==> src/rtl/delay_timer_arbiter_pkg.sv <==
// Shared types and helpers for the delay_timer_arbiter block: FSM states,
// prescale presets and the round-robin pick function.
package delay_timer_arbiter_pkg;

    typedef enum logic [1:0] {
        IDLE  = 2'd0,
        COUNT = 2'd1,
        DONE  = 2'd2
    } state_e;

    localparam int unsigned PRESCALE_1HZ = 100_000_000;
    localparam int unsigned PRESCALE_SIM = 4;

    // One-hot of the first set request at or after ptr, wrapping modulo n (n <= 8).
    function automatic logic [7:0] rr_pick(input logic [7:0] req,
                                           input logic [2:0] ptr,
                                           input int unsigned n);
        logic [7:0] oh;
        logic [2:0] j;
        logic       found;
        oh    = '0;
        found = 1'b0;
        for (int unsigned k = 0; k < 8; k++) begin
            if (k < n && !found) begin
                j = 3'((32'(ptr) + k) % n);
                if (req[j]) begin
                    oh[j] = 1'b1;
                    found = 1'b1;
                end
            end
        end
        return oh;
    endfunction

endpackage

==> src/rtl/delay_timer_arbiter_tick.sv <==
// Tick prescaler: counts 0..PRESCALE-1 while enabled and pulses tick on the
// last count; clr forces the count back to zero.
module tick_prescaler #(
    parameter int unsigned PRESCALE = 4,
    parameter int unsigned PRE_W    = 32
) (
    input  logic             clk,
    input  logic             rst,
    input  logic             clr,
    input  logic             en,
    output logic             tick,
    output logic [PRE_W-1:0] count
);

    localparam logic [PRE_W-1:0] LAST_CNT = PRE_W'(PRESCALE - 1);

    logic [PRE_W-1:0] count_q;
    logic [PRE_W-1:0] count_d;

    assign tick  = en && (count_q == LAST_CNT);
    assign count = count_q;

    always_comb begin
        count_d = count_q;
        if (clr) begin
            count_d = '0;
        end else if (en) begin
            count_d = tick ? '0 : count_q + 1'b1;
        end
    end

    always_ff @(posedge clk or negedge rst) begin
        if (!rst) begin
            count_q <= '0;
        end else begin
            count_q <= count_d;
        end
    end

endmodule

==> src/rtl/delay_timer_arbiter.sv <==
// Round-robin arbiter sharing one prescaled tick timer between NUM_REQ requesters.
// Optional LED half-period output enabled by defining DELAY_TIMER_ARBITER_LED_EN.
module delay_timer_arbiter
    import delay_timer_arbiter_pkg::*;
#(
    parameter int unsigned NUM_REQ  = 4,
    parameter int unsigned DLY_W    = 8,
    parameter int unsigned PRESCALE = PRESCALE_1HZ,
    parameter int unsigned PRE_W    = 32
) (
    input  logic                     clk,
    input  logic                     rst,
    input  logic [NUM_REQ-1:0]       req,
    input  logic [NUM_REQ*DLY_W-1:0] dly,
    output logic [NUM_REQ-1:0]       gnt,
    output logic [NUM_REQ-1:0]       done,
    output logic                     busy,
`ifdef DELAY_TIMER_ARBITER_LED_EN
    output logic                     led,
`endif
    output logic                     tick
);

    localparam int unsigned IDX_W = (NUM_REQ > 1) ? $clog2(NUM_REQ) : 1;
    localparam logic [PRE_W-1:0] LAST_CNT = PRE_W'(PRESCALE - 1);

    state_e             state_q, state_d;
    logic [NUM_REQ-1:0] gnt_q, gnt_d;
    logic [IDX_W-1:0]   idx_q, idx_d;
    logic [IDX_W-1:0]   rr_q, rr_d;
    logic [DLY_W-1:0]   rem_q, rem_d;

    logic [7:0]         pick_oh;
    logic [IDX_W-1:0]   pick_idx;
    logic [IDX_W-1:0]   rr_next;
    logic               pre_clr;
    logic               pre_en;
    logic               pre_tick;
    logic [PRE_W-1:0]   pre_count;
    logic               last_cycle;

    tick_prescaler #(
        .PRESCALE (PRESCALE),
        .PRE_W    (PRE_W)
    ) u_prescaler (
        .clk   (clk),
        .rst   (rst),
        .clr   (pre_clr),
        .en    (pre_en),
        .tick  (pre_tick),
        .count (pre_count)
    );

    assign last_cycle = (pre_count == LAST_CNT);
    assign rr_next    = (idx_q == IDX_W'(NUM_REQ - 1)) ? '0 : idx_q + 1'b1;

    always_comb begin
        pick_oh  = rr_pick(8'(req), 3'(rr_q), NUM_REQ);
        pick_idx = '0;
        for (int unsigned k = 0; k < 8; k++) begin
            if (pick_oh[k]) begin
                pick_idx = IDX_W'(k);
            end
        end
    end

    always_comb begin
        state_d = state_q;
        gnt_d   = gnt_q;
        idx_d   = idx_q;
        rr_d    = rr_q;
        rem_d   = rem_q;
        pre_clr = 1'b0;
        pre_en  = 1'b0;
        unique case (state_q)
            IDLE: begin
                pre_clr = 1'b1;
                if (|req) begin
                    gnt_d   = pick_oh[NUM_REQ-1:0];
                    idx_d   = pick_idx;
                    rem_d   = dly[pick_idx*DLY_W +: DLY_W];
                    state_d = (rem_d == '0) ? DONE : COUNT;
                end
            end
            COUNT: begin
                // An abort wins over a tick landing in the same cycle, so a
                // dropped request never sees a final tick or done.
                if (!req[idx_q]) begin
                    gnt_d   = '0;
                    rr_d    = rr_next;
                    pre_clr = 1'b1;
                    state_d = IDLE;
                end else begin
                    pre_en = 1'b1;
                    if (last_cycle && rem_q != '0) begin
                        rem_d = rem_q - 1'b1;
                        if (rem_q == DLY_W'(1)) begin
                            state_d = DONE;
                        end
                    end
                end
            end
            DONE: begin
                gnt_d   = '0;
                rr_d    = rr_next;
                pre_clr = 1'b1;
                state_d = IDLE;
            end
            default: begin
                gnt_d   = '0;
                state_d = IDLE;
            end
        endcase
    end

    always_ff @(posedge clk or negedge rst) begin
        if (!rst) begin
            state_q <= IDLE;
            gnt_q   <= '0;
            idx_q   <= '0;
            rr_q    <= '0;
            rem_q   <= '0;
        end else begin
            state_q <= state_d;
            gnt_q   <= gnt_d;
            idx_q   <= idx_d;
            rr_q    <= rr_d;
            rem_q   <= rem_d;
        end
    end

    assign gnt  = gnt_q;
    assign done = (state_q == DONE) ? gnt_q : '0;
    assign busy = (state_q != IDLE);
    assign tick = pre_tick;

`ifdef DELAY_TIMER_ARBITER_LED_EN
    localparam logic [PRE_W-1:0] HALF_CNT = PRE_W'(PRESCALE / 2);
    assign led = busy && (pre_count < HALF_CNT);
`endif

endmodule

==> config.mk <==
export PLATFORM = asap7
export DESIGN_NAME = delay_timer_arbiter
export DESIGN_NICKNAME = d
export VERILOG_FILES = /design/src/rtl/delay_timer_arbiter_pkg.sv /design/src/rtl/delay_timer_arbiter_tick.sv /design/src/rtl/delay_timer_arbiter.sv
export SDC_FILE = /design/constraint.sdc
export NUM_CORES = 1
export LEC_CHECK = 0
export BUFFER_PORTS_ARGS = -buffer_cell BUFx3_ASAP7_75t_R
export CORE_UTILIZATION = 45
export CORNER = BC
export CTS_BUF_LIST = BUFx4_ASAP7_75t_R BUFx8_ASAP7_75t_R
export DETAILED_ROUTE_END_ITERATION = 10
export PLACE_DENSITY = 0.66
export SYNTH_ARGS = -nofsm -noshare
export SYNTH_HDL_FRONTEND = slang
export SYNTH_SLANG_ARGS = --single-unit
==> constraint.sdc <==
# times in ps, capacitances in fF
create_clock -name clk -period 850 [get_ports clk]
set_clock_uncertainty 5 [all_clocks]
set_input_delay 85 -clock clk [delete_from_list [all_inputs] [get_ports clk]]
set_output_delay 85 -clock clk [all_outputs]
set_load 5 [all_outputs]
==> asap7_excerpts/config.mk <==
# Excerpt of asap7/config.mk
# A value set with ?= is a default, which the design's own settings replace.
export DONT_USE_CELLS          = *x1p*_ASAP7* *xp*_ASAP7*
export DONT_USE_CELLS          += SDF* ICG*
export IO_PLACER_H             ?= M4
export IO_PLACER_V             ?= M5
export MIN_ROUTING_LAYER       ?= M2
export MIN_CLK_ROUTING_LAYER   ?= M4
export MAX_ROUTING_LAYER       ?= M7
==> asap7_excerpts/tech.lef <==
# Excerpt of asap7/lef/asap7_tech_1x_201209.lef
LAYER M2
  TYPE ROUTING ;
  DIRECTION HORIZONTAL ;
  WIDTH 0.018 ;
  PITCH 0.045 0.036 ;
END M2
LAYER M3
  TYPE ROUTING ;
  DIRECTION VERTICAL ;
  PITCH 0.036 ;
  WIDTH 0.018 ;
END M3
LAYER M4
  TYPE ROUTING ;
  DIRECTION HORIZONTAL ;
  PITCH 0.048 ;
  WIDTH 0.024 ;
END M4
LAYER M5
  TYPE ROUTING ;
  DIRECTION VERTICAL ;
  PITCH 0.048 ;
  WIDTH 0.024 ;
END M5
LAYER M6
  TYPE ROUTING ;
  DIRECTION HORIZONTAL ;
  PITCH 0.064 ;
  WIDTH 0.032 ;
END M6
LAYER M7
  TYPE ROUTING ;
  DIRECTION VERTICAL ;
  PITCH 0.064 ;
  WIDTH 0.032 ;
  TYPE ROUTING ;
  DIRECTION VERTICAL ;
END M7
# Excerpt of asap7/lef/asap7sc7p5t_28_R_1x_220121a.lef
SITE asap7sc7p5t
  CLASS CORE ;
  SIZE 0.054 BY 0.270 ;
END asap7sc7p5t
==> asap7_excerpts/setRC.tcl <==
# Excerpt of asap7/setRC.tcl
# Resistance in kohm and capacitance in fF, per um of wire. Final timing uses extracted values instead.
set_layer_rc -layer M2 -resistance 4.62311E-02 -capacitance 1.84542E-01
set_layer_rc -layer M3 -resistance 3.63251E-02 -capacitance 1.53955E-01
set_layer_rc -layer M4 -resistance 2.03083E-02 -capacitance 1.89434E-01
set_layer_rc -layer M5 -resistance 1.93005E-02 -capacitance 1.71593E-01
set_layer_rc -layer M6 -resistance 1.18619E-02 -capacitance 1.76146E-01
set_layer_rc -layer M7 -resistance 1.25311E-02 -capacitance 1.47030E-01
set_wire_rc -signal -resistance 3.23151E-02 -capacitance 1.73323E-01
set_wire_rc -clock -resistance 5.13971E-02 -capacitance 1.44549E-01
==> asap7_excerpts/cells.lib <==
/* Excerpt of the cell library that the flow read, with its values unchanged. It holds, for a
   selection of cell families, the type with the most instances after synthesis. It also covers part
   of the worst setup path after synthesis. Some of that path's arcs have their delay table, with
   only the index points near the path's slews and loads. The other tables are samples, cut to their
   first index points. All files have the units and conditions of the first. Everything else is left
   out. */
/* asap7/lib/NLDM/asap7sc7p5t_AO_RVT_FF_nldm_211120.lib.gz */
library (asap7sc7p5t_AO_RVT_FF_nldm_211120) {
  delay_model : table_lookup;
  capacitive_load_unit (1,ff);
  leakage_power_unit : "1pW";
  time_unit : "1ps";
  voltage_unit : "1V";
  nom_temperature : 0;
  nom_voltage : 0.77;
  operating_conditions (PVT_0P77V_0C) {
    process : 1;
    temperature : 0;
    voltage : 0.77;
  }
  power_lut_template (power_template_7x7_x1) {
    variable_1 : input_transition_time;
    variable_2 : total_output_net_capacitance;
  }
  cell (AO21x1_ASAP7_75t_R) {
    area : 0.08748;
    leakage_power () {
      value : 82.0151;
    }
    pin (Y) {
      direction : output;
      function : "(A1 * A2) + (B)";
      internal_power () {
        related_pin : "B";
        when : "(!A1 * !A2)";
        rise_power (power_template_7x7_x1) {
          index_1 ("5, 10");
          index_2 ("0.72, 1.44");
          values ( \
            "0.124563, 0.130423", \
            "0.118582, 0.123404" \
          );
        }
      }
    }
    pin (A1) {
      direction : input;
      capacitance : 0.620008;
      rise_capacitance : 0.620008;
      fall_capacitance : 0.611597;
    }
    pin (A2) {
      direction : input;
      capacitance : 0.634173;
      rise_capacitance : 0.634173;
      fall_capacitance : 0.634001;
    }
    pin (B) {
      direction : input;
      capacitance : 0.634463;
      rise_capacitance : 0.626818;
      fall_capacitance : 0.634463;
    }
  }
}
/* asap7/lib/NLDM/asap7sc7p5t_INVBUF_RVT_FF_nldm_220122.lib.gz */
library (asap7sc7p5t_INVBUF_RVT_FF_nldm_211120) {
  lu_table_template (delay_template_7x7_x1) {
    variable_1 : input_net_transition;
    variable_2 : total_output_net_capacitance;
  }
  cell (BUFx4f_ASAP7_75t_R) {
    area : 0.11664;
    pin (Y) {
      direction : output;
      function : "A";
      timing () {
        related_pin : "A";
        timing_sense : positive_unate;
        timing_type : combinational;
        cell_fall (delay_template_7x7_x1) {
          index_1 ("10, 20, 40");
          index_2 ("2.88, 5.76, 11.52");
          values ( \
            "14.5053, 16.6978, 20.4654", \
            "17.5658, 19.7144, 23.497", \
            "22.1217, 24.4244, 28.3201" \
          );
        }
      }
    }
    pin (A) {
      direction : input;
      capacitance : 1.08995;
      rise_capacitance : 1.08995;
      fall_capacitance : 1.08939;
    }
  }
}
/* asap7/lib/NLDM/asap7sc7p5t_SIMPLE_RVT_FF_nldm_211120.lib.gz */
library (asap7sc7p5t_SIMPLE_RVT_FF_nldm_250407) {
  lu_table_template (delay_template_7x7) {
    variable_1 : input_net_transition;
    variable_2 : total_output_net_capacitance;
  }
  cell (AND2x2_ASAP7_75t_R) {
    area : 0.08748;
    cell_leakage_power : 91.3895;
    leakage_power () {
      value : 91.3895;
    }
    pin (Y) {
      direction : output;
      function : "(A * B)";
    }
    pin (A) {
      direction : input;
      capacitance : 0.565527;
      rise_capacitance : 0.565527;
      fall_capacitance : 0.554236;
    }
    pin (B) {
      direction : input;
      capacitance : 0.577011;
      rise_capacitance : 0.576139;
      fall_capacitance : 0.577011;
    }
  }
  cell (OR5x1_ASAP7_75t_R) {
    area : 0.11664;
    pin (Y) {
      direction : output;
      function : "(A) + (B) + (C) + (D) + (E)";
      timing () {
        related_pin : "E";
        timing_sense : positive_unate;
        timing_type : combinational;
        cell_fall (delay_template_7x7) {
          index_1 ("5, 10, 20, 40");
          index_2 ("0.72, 1.44, 2.88, 5.76");
          values ( \
            "31.5083, 34.6834, 39.835, 48.3359", \
            "32.3439, 35.5111, 40.6736, 49.1681", \
            "33.7983, 36.968, 42.1233, 50.6051", \
            "36.176, 39.3605, 44.5211, 53.0345" \
          );
        }
      }
    }
    pin (A) {
      direction : input;
      capacitance : 0.56734;
      rise_capacitance : 0.56734;
      fall_capacitance : 0.565436;
    }
    pin (B) {
      direction : input;
      capacitance : 0.522478;
      rise_capacitance : 0.511084;
      fall_capacitance : 0.522478;
    }
    pin (C) {
      direction : input;
      capacitance : 0.520474;
      rise_capacitance : 0.508527;
      fall_capacitance : 0.520474;
    }
    pin (D) {
      direction : input;
      capacitance : 0.52088;
      rise_capacitance : 0.508005;
      fall_capacitance : 0.52088;
    }
    pin (E) {
      direction : input;
      capacitance : 0.561649;
      rise_capacitance : 0.547954;
      fall_capacitance : 0.561649;
    }
  }
  cell (XOR2x2_ASAP7_75t_R) {
    area : 0.16038;
    pin (Y) {
      direction : output;
      function : "(A * !B) + (!A * B)";
      timing () {
        related_pin : "B";
        timing_sense : non_unate;
        timing_type : combinational;
        cell_rise (delay_template_7x7) {
          index_1 ("10, 20");
          index_2 ("1.44, 2.88, 5.76");
          values ( \
            "25.3921, 28.0178, 32.4869", \
            "28.3523, 30.9757, 35.4471" \
          );
        }
      }
    }
    pin (A) {
      direction : input;
      capacitance : 0.995826;
      rise_capacitance : 0.918719;
      fall_capacitance : 0.995826;
    }
    pin (B) {
      direction : input;
      capacitance : 1.08174;
      rise_capacitance : 1.08174;
      fall_capacitance : 1.0752;
    }
  }
}
/* asap7/lib/NLDM/asap7sc7p5t_SEQ_RVT_FF_nldm_220123.lib */
library (asap7sc7p5t_SEQ_RVT_FF_nldm_220123) {
  lu_table_template (delay_template_7x7) {
    variable_1 : input_net_transition;
    variable_2 : total_output_net_capacitance;
  }
  power_lut_template (passive_power_template_7x1) {
    variable_1 : input_transition_time;
  }
  cell (DFFASRHQNx1_ASAP7_75t_R) {
    area : 0.37908;
    leakage_power () {
      value : 190.671;
    }
    pin (QN) {
      direction : output;
      function : "IQN";
      timing () {
        related_pin : "CLK";
        timing_sense : non_unate;
        timing_type : rising_edge;
        cell_fall (delay_template_7x7) {
          index_1 ("5, 10, 20");
          index_2 ("0.72, 1.44, 2.88");
          values ( \
            "36.5224, 40.4407, 46.7566", \
            "38.0546, 41.9779, 48.2945", \
            "40.8568, 44.7739, 51.0991" \
          );
        }
      }
    }
    pin (CLK) {
      direction : input;
      capacitance : 0.503152;
      rise_capacitance : 0.503152;
      fall_capacitance : 0.502958;
      internal_power () {
        when : "(!D * !RESETN * !SETN * !QN)";
        rise_power (passive_power_template_7x1) {
          index_1 ("5, 10, 20");
          values ( \
            "0.3345, 0.32966, 0.324972" \
          );
        }
      }
    }
    pin (D) {
      direction : input;
      capacitance : 0.623429;
      rise_capacitance : 0.623429;
      fall_capacitance : 0.620511;
    }
    pin (RESETN) {
      direction : input;
      capacitance : 0.802909;
      rise_capacitance : 0.802909;
      fall_capacitance : 0.800303;
    }
    pin (SETN) {
      direction : input;
      capacitance : 1.16446;
      rise_capacitance : 1.16211;
      fall_capacitance : 1.16446;
    }
    ff (IQN,IQNN) {
      clear : "!SETN";
      clocked_on : "CLK";
      next_state : "!D";
      preset : "!RESETN";
    }
  }
}
### After elaboration in Yosys (flattened, before gate mapping)

Index checks and enable logic that the tools add are counted.
Widths: inputs -> output; s select.

* $lt $le $gt $ge: 9
* shift operators: 1
* equality and inequality tests: 11
* reductions and logical operators: 20
* $add $sub $neg: 6
* bitwise gates (word level): 3
* multiplexer cells: 61

Operators with widths (count)
* $mux 32: 3
* $mux 8: 8
* $add 32x1->32 const B: 1
* $eq 32x27->1 const B: 1
* $shiftx 32x6->8: 1
* $mux 2: 13
* $mux 4: 5
* $mux 1: 18
* $lt 2x4->1 const B: 4
* $or 8x4->8: 2
* $pmux 8 s2: 1
* $bmux 1 s2: 5
* $demux 1 s2: 4
* $eq 8x1->1 const B: 1
* $ge 2x1->1 const B: 4
* $logic_not 8->1: 1
* $ne 2x2->1 const B: 4
* $pmux 2 s2: 2
* $pmux 4 s2: 1
* $reduce_bool 2->1: 4
* $reduce_bool 8->1: 1
* $sub 8x1->8 const B: 1
* $logic_and 1x1->1: 6
* $ne 3x3->1 const B: 2
* other kinds (13): 18

* input bits: 38
* register bits after elaboration: 50
* output and inout port bits: 10
* logic and storage cells: 117

### Logic depth before layout (Yosys ltp)

* word-level depth: 26
* depth in mapped cells: 11
* depth with buffers taken out: 8

### Cells and area by module

A second synthesis with hierarchy kept.

* cell total of the unflattened synthesis: 380
* area total of the unflattened synthesis: 51.001 um^2

Modules (own cells, without submodules)
* tick_prescaler: sequential area each 12.131 um^2, area each 28.475 um^2, times used 1, cells each 204
* delay_timer_arbiter: sequential area each 6.823 um^2, area each 22.526 um^2, times used 1, cells each 176

### Least setup slack after synthesis

OpenSTA, ideal clock, no wires.

* kind: flip-flop to flip-flop
* start point: reg u_prescaler.count_q[0], in the netlist u_prescaler.count[0]
* end point: reg u_prescaler.count_q[28], in the netlist u_prescaler.count[28]
* setup time: 14.6 ps
* data arrival time: 326.7 ps
* data required time: 830.5 ps
* setup slack: 503.8 ps
* buffers on the path: 3
* clock period less this slack: 346.2 ps
* cell stages (with the launch flop): 12
* path through: DFFASRHQNx1 -> BUFx4f -> OR4x1 -> OR5x1 -> BUFx3 -> OR2x2 -> OR5x1 -> OR4x1 -> BUFx3 -> OR5x1 -> XOR2x2 -> AND2x4

* cells in the longest elaborated chain, start to end: 5
* elaborated cells on any way between the ends: 6
* those cells by class: add/sub: 1; eq/ne: 1; mux: 3; reduce/logical: 1

Ends and longest elaborated chain
* start: declaration: line delay_timer_arbiter_tick.sv:17 `logic [PRE_W-1:0] count_q;`
* start signal: assignment: line delay_timer_arbiter_tick.sv:36 `count_q <= count_d;`
* parallel branches: the longest is 2 deep, another holds $add 32x1->32
* $mux 32 *: line delay_timer_arbiter_tick.sv:28 `count_d = tick ? '0 : count_q + 1'b1;`
* $mux 32 *: line delay_timer_arbiter_tick.sv:27 `end else if (en) begin`
* $mux 32 *: line delay_timer_arbiter_tick.sv:25 `if (clr) begin`

Mark *: on every way between the ends. The select of a mux whose other input is x is not followed.
A chain may end at the register's enable or synchronous reset.

### Worst setup path in the final report

* start point: reg u_prescaler.count_q[0], in the netlist u_prescaler.count[0]
* end point: out tick

* cells in the longest elaborated chain, start to end: 2

Ends and longest elaborated chain
* $eq 32x27->1: line delay_timer_arbiter_tick.sv:20 `assign tick = en && (count_q == LAST_CNT);`
* $logic_and 1x1->1: line delay_timer_arbiter_tick.sv:20
* end: declaration: line delay_timer_arbiter.sv:21 `output logic tick`

No other way between the ends.

### The excerpt's cells in the synthesized netlist

Instances and area
* DFFASRHQNx1: count 50, total area 18.954 um^2
* AO21x1: count 37, total area 3.237 um^2
* AND2x2: count 28, total area 2.449 um^2
* XOR2x2: count 10, total area 1.604 um^2
* OR5x1: count 7, total area 0.816 um^2
* BUFx4f: count 1, total area 0.117 um^2
* types not in the excerpt (24): count 229, total area 21.885 um^2
* total: count 362, total area 49.062 um^2

### Worst setup path after synthesis, arc by arc

OpenSTA, ideal clock, no wires.

* kind: flip-flop to flip-flop
* clock arrival at the launching flip-flop: 0.0 ps

Arc by arc
* DFFASRHQNx1: arc CLK to QN, edges rise to fall, input transition 0.0 ps, output load 1.09 fF, arc delay 37.0 ps
* BUFx4f: arc A to Y, edges fall to fall, input transition 16.8 ps, output load 5.38 fF, arc delay 18.5 ps
* OR4x1: arc B to Y, edges fall to fall, input transition 10.3 ps, output load 4.63 fF, arc delay 37.1 ps
* OR5x1: arc E to Y, edges fall to fall, input transition 29.2 ps, output load 0.69 fF, arc delay 34.8 ps
* BUFx3: arc A to Y, edges fall to fall, input transition 11.5 ps, output load 5.95 fF, arc delay 18.7 ps
* OR2x2: arc A to Y, edges fall to fall, input transition 13.1 ps, output load 1.64 fF, arc delay 18.8 ps
* OR5x1: arc E to Y, edges fall to fall, input transition 8.5 ps, output load 3.44 fF, arc delay 42.1 ps
* OR4x1: arc D to Y, edges fall to fall, input transition 25.6 ps, output load 0.69 fF, arc delay 28.3 ps
* BUFx3: arc A to Y, edges fall to fall, input transition 10.0 ps, output load 5.89 fF, arc delay 18.2 ps
* OR5x1: arc E to Y, edges fall to fall, input transition 13.0 ps, output load 1.08 fF, arc delay 34.3 ps
* XOR2x2: arc B to Y, edges fall to rise, input transition 13.6 ps, output load 1.09 fF, arc delay 25.8 ps
* AND2x4: arc B to Y, edges rise to rise, input transition 8.1 ps, output load 0.62 fF, arc delay 13.0 ps

* data arrival time: 326.7 ps
* data required time: 830.5 ps
* setup slack: 503.8 ps

==> results.md <==
* DR iter-0 viols at 116
* I/O Buffers at 47
* Die footprint at about 150 µm²
* Switching power at 171 µW
* Slowest cell on crit path: DFFASRHQNx1
* Fin. max-slew vios at 0
* Seq/Total Area, Yosys at 38.6%
* Inserted Clock Buffers at 5
* Critical path buffers and inverters at 1
* Biggest cell delay along the critical path at 61 ps
* Fin cells at 521
* WS Path Type: reg -> out
* Max VDD drop at 0.00176 V
* Final setup vio count at 0
* Adder-Cell Fraction of Synth Area at 0%
* Routed Antenna Nets at 0
* Share of layout cells above drive strength 1 at 32.4%
* Slew @ Worst Pin at 121 ps
* Core box area at 106 µm²
* Die Y at approximately 12 µm
* Clock transition at the registers of the reported paths at roughly 21 ps
* TritonCTS clock tree: done
* Most used cell, CP: OR5x1
* Post-synthesis xor/xnor area fraction at 3.92%
* Synthesized flop and latch total at 50
* Final hold vios at 0
* Crit path cell chain: OR4x1, OR5x1, OR5x1, NOR2x1, BUFx3
* Synth area leaders: DFFASRHQNx1 39%, AO21x1 6.6%, OAI21x1 5.2%, AND2x2 5.0%, OR3x1 4.3%
* Leak at approximately 0.028 µW
* Longest Clk Path Bufs at 2
* P&R area growth vs syn at 15.7%
* Routability congestion estimate at ~0.52
* DR vias/cell at between 6 and 7
* Post-synth top area share at 38.6%
* HPWL after detailed placement at roughly 700 µm
* Max-cap violations at 0
* Cell family with most CP delay: simple AND/OR/NAND/NOR gates
* First-pass GRT wire length at 1520 µm
* Post-route minimum period at 377 ps
* Most frequent cells in the layout: 50 x DFFASRHQNx1, 50 x TIEHIx1, 47 x BUFx3
* Hold path depth at 1
* Startpoint types: flop
* PD cells at 6690 nW/µm²
* Worst min-delay path startpoint: gnt[1]
* Hold Crit Class: reg -> reg
* R2R setup slack at ~480 ps
* Ys async rst share at 100%
* Final Cycle Share at 44.3%
* Reg2reg end: u_prescaler.count[28]
* Wire per inst at approximately 1.7 µm
* Final wirelength at approximately 910 µm
* DR pass1 iterations at 4
* M2 WL at ~350 µm
* Mapped Avg Cell Area at 0.136 µm²
* Cell count of the worst reg-to-reg path at 8
* Placed cell count at 513
* GRT Total Usage at 7.43%
* Initial Util at 46.1%
* Post-synthesis cell count at around 360
* Int Power at around 210 µW
* Post-CTS sizing at 0
* Clk root buf: BUFx4
* Largest area contributor in the netlist: DFFASRHQNx1
* Inserted Diodes at 0
* Die width at 12.4 µm
* Library cells used by synthesis at 30
* Worst r2r src: u_prescaler.count[0]
* Outcome: finished clean
* Drc violations at 0
* Num ports at 48
* Via count at 3596
* Setup tns final at 0 ps
* H-tree Lvls at 2
* M3 wire length at 464 µm
* Hold EP: gnt[1]
* Flop pwr share at 29.9%
* # rows at 38
* Simple-gate share of the synthesized area at 26.1%
* CP max FO at 8
* Yosys warnings at 1
* GR Overflow Total at 0
* Slew HR at 62.1%
* Syn Std Cell Area at 49.1 µm²
* Clk network pwr share at 12.9%
* Arrival @ worst endpoint at 287 ps
* Worst-Skew Late Latency at 44 ps
* Final Net Count at 482
* Top Metal Used: M5
* Post-CTS setup buffers at 0
* RSZ-0062 raised after global routing: no
* Post-CTS Hold Buffers at 0
* CP required at 760 ps
* Largest net degree at the start of global routing at 51
* Main combinational cell family by area after synthesis: simple AND/OR/NAND/NOR gates
* Max Fclk at roughly 2700 MHz
* Switching Share at 45.1%
* Ys flop type: DFFASRHQNx1
* Worst setup EP type: primary output
* Vias in the first global route at around 3400
* Total clock sinks at 50
* Compound-Gate Fraction of Synth Area at 25.9%
* # fillers at 604
* Comb pwr share at 57.3%
* WL M4 at 71 µm
-- cell type report --
| cell class | count | area [µm²] | area share [%] |
|---|---|---|---|
| multi-input cells | 267 | 27.5 | 48.4 |
| well taps | 76 | 2.22 | 3.90 |
| clock inverters | 2 | 0.146 | 0.257 |
| flip-flops and latches | 50 | 19.0 | 33.4 |
| tie cells | 50 | 2.19 | 3.85 |
| inverters | 23 | 1.01 | 1.77 |
| repair buffers | 47 | 4.11 | 7.24 |
| clock buffers | 6 | 0.685 | 1.21 |
-- how the worst max path moves through the flow --
| stage | startpoint | endpoint | slack (ps) | cells past startpoint |
|---|---|---|---|---|
| final | u_prescaler.count[0] | tick | 473 | 5 |
| after floorplan | u_prescaler.count[0] | u_prescaler.count[28] | 504 | 11 |
| after global routing | u_prescaler.count[0] | tick | 463 | 5 |
| after global placement | u_prescaler.count[0] | u_prescaler.count[28] | 485 | 8 |
| after CTS | u_prescaler.count[0] | tick | 473 | 5 |
| after detailed placement | u_prescaler.count[0] | u_prescaler.count[28] | 481 | 8 |
-- cells by family after synthesis --
family                    Yosys count
AOI/OAI and AO/OA                 115
xor gates and xnor gates           12
buffers and inverters              44
DFF                                50
other                               1
and+or+nand+nor                   140
-- sequential cells by signal (all words and copies together) (netlist names) --
name,cells
gnt,4
idx_q,2
rem_q,8
rr_q,2
state_q,2
u_prescaler.count,32
-- worst reg2reg max path, delay by kind of cell (launching register included) --
family / cells / stage delay (ps)
simple gates: 7 / 270
flops: 1 / 61
xor+xnor: 1 / 26
-- power groups by stage --
stage | sequential, µW | combinational [µW] | clock (µW)
2_1_floorplan | 104 | 209 | 0
3_3_place_gp | 115 | 217 | 0
3_5_place_dp | 115 | 218 | 0
4_1_cts | 113 | 218 | 49.9
5_1_grt | 115 | 228 | 52.1
6_report | 114 | 218 | 48.8
-- per-stage QoR --
step                cell area [µm²]  power (µW)  utilization [%]  hold WS [ps]  setup WS, ps
CTS                            56.8         381             53.4          34.5           473
floorplan                      51.2         313                -          32.3           504
global route                   56.8         395             53.4          36.1           463
detailed placement             55.9         333             52.6          34.4           481
global placement               55.9         332             52.6          33.2           485
finish                         56.8         380             53.4          34.5           473
-- Yosys cell counts (all sizes together) (4+ instances only) --
cell / number
AND3: 22
BUF: 21
OR4: 15
OA211: 12
XOR2: 10
OAI22: 7
NOR2: 6
OAI21: 22
AND2: 29
INV: 23
AO21: 37
OR3: 24
AOI21: 6
OR5: 7
OA22: 5
OA21: 16
AO32: 4
OR2: 14
NAND2: 18
DFFASRHQN: 50
AND4: 5
-- metal layers --
layer | up-vias | global-route usage [%]
M1 | 1417 | -
M2 | 2011 | 16.0
M3 | 148 | 15.7
M4 | 20 | 2.74
M5 | 0 | 1.71
M6 | 0 | 0
M7 | - | 0
Note: power is estimated with default switching activity, not from simulation.
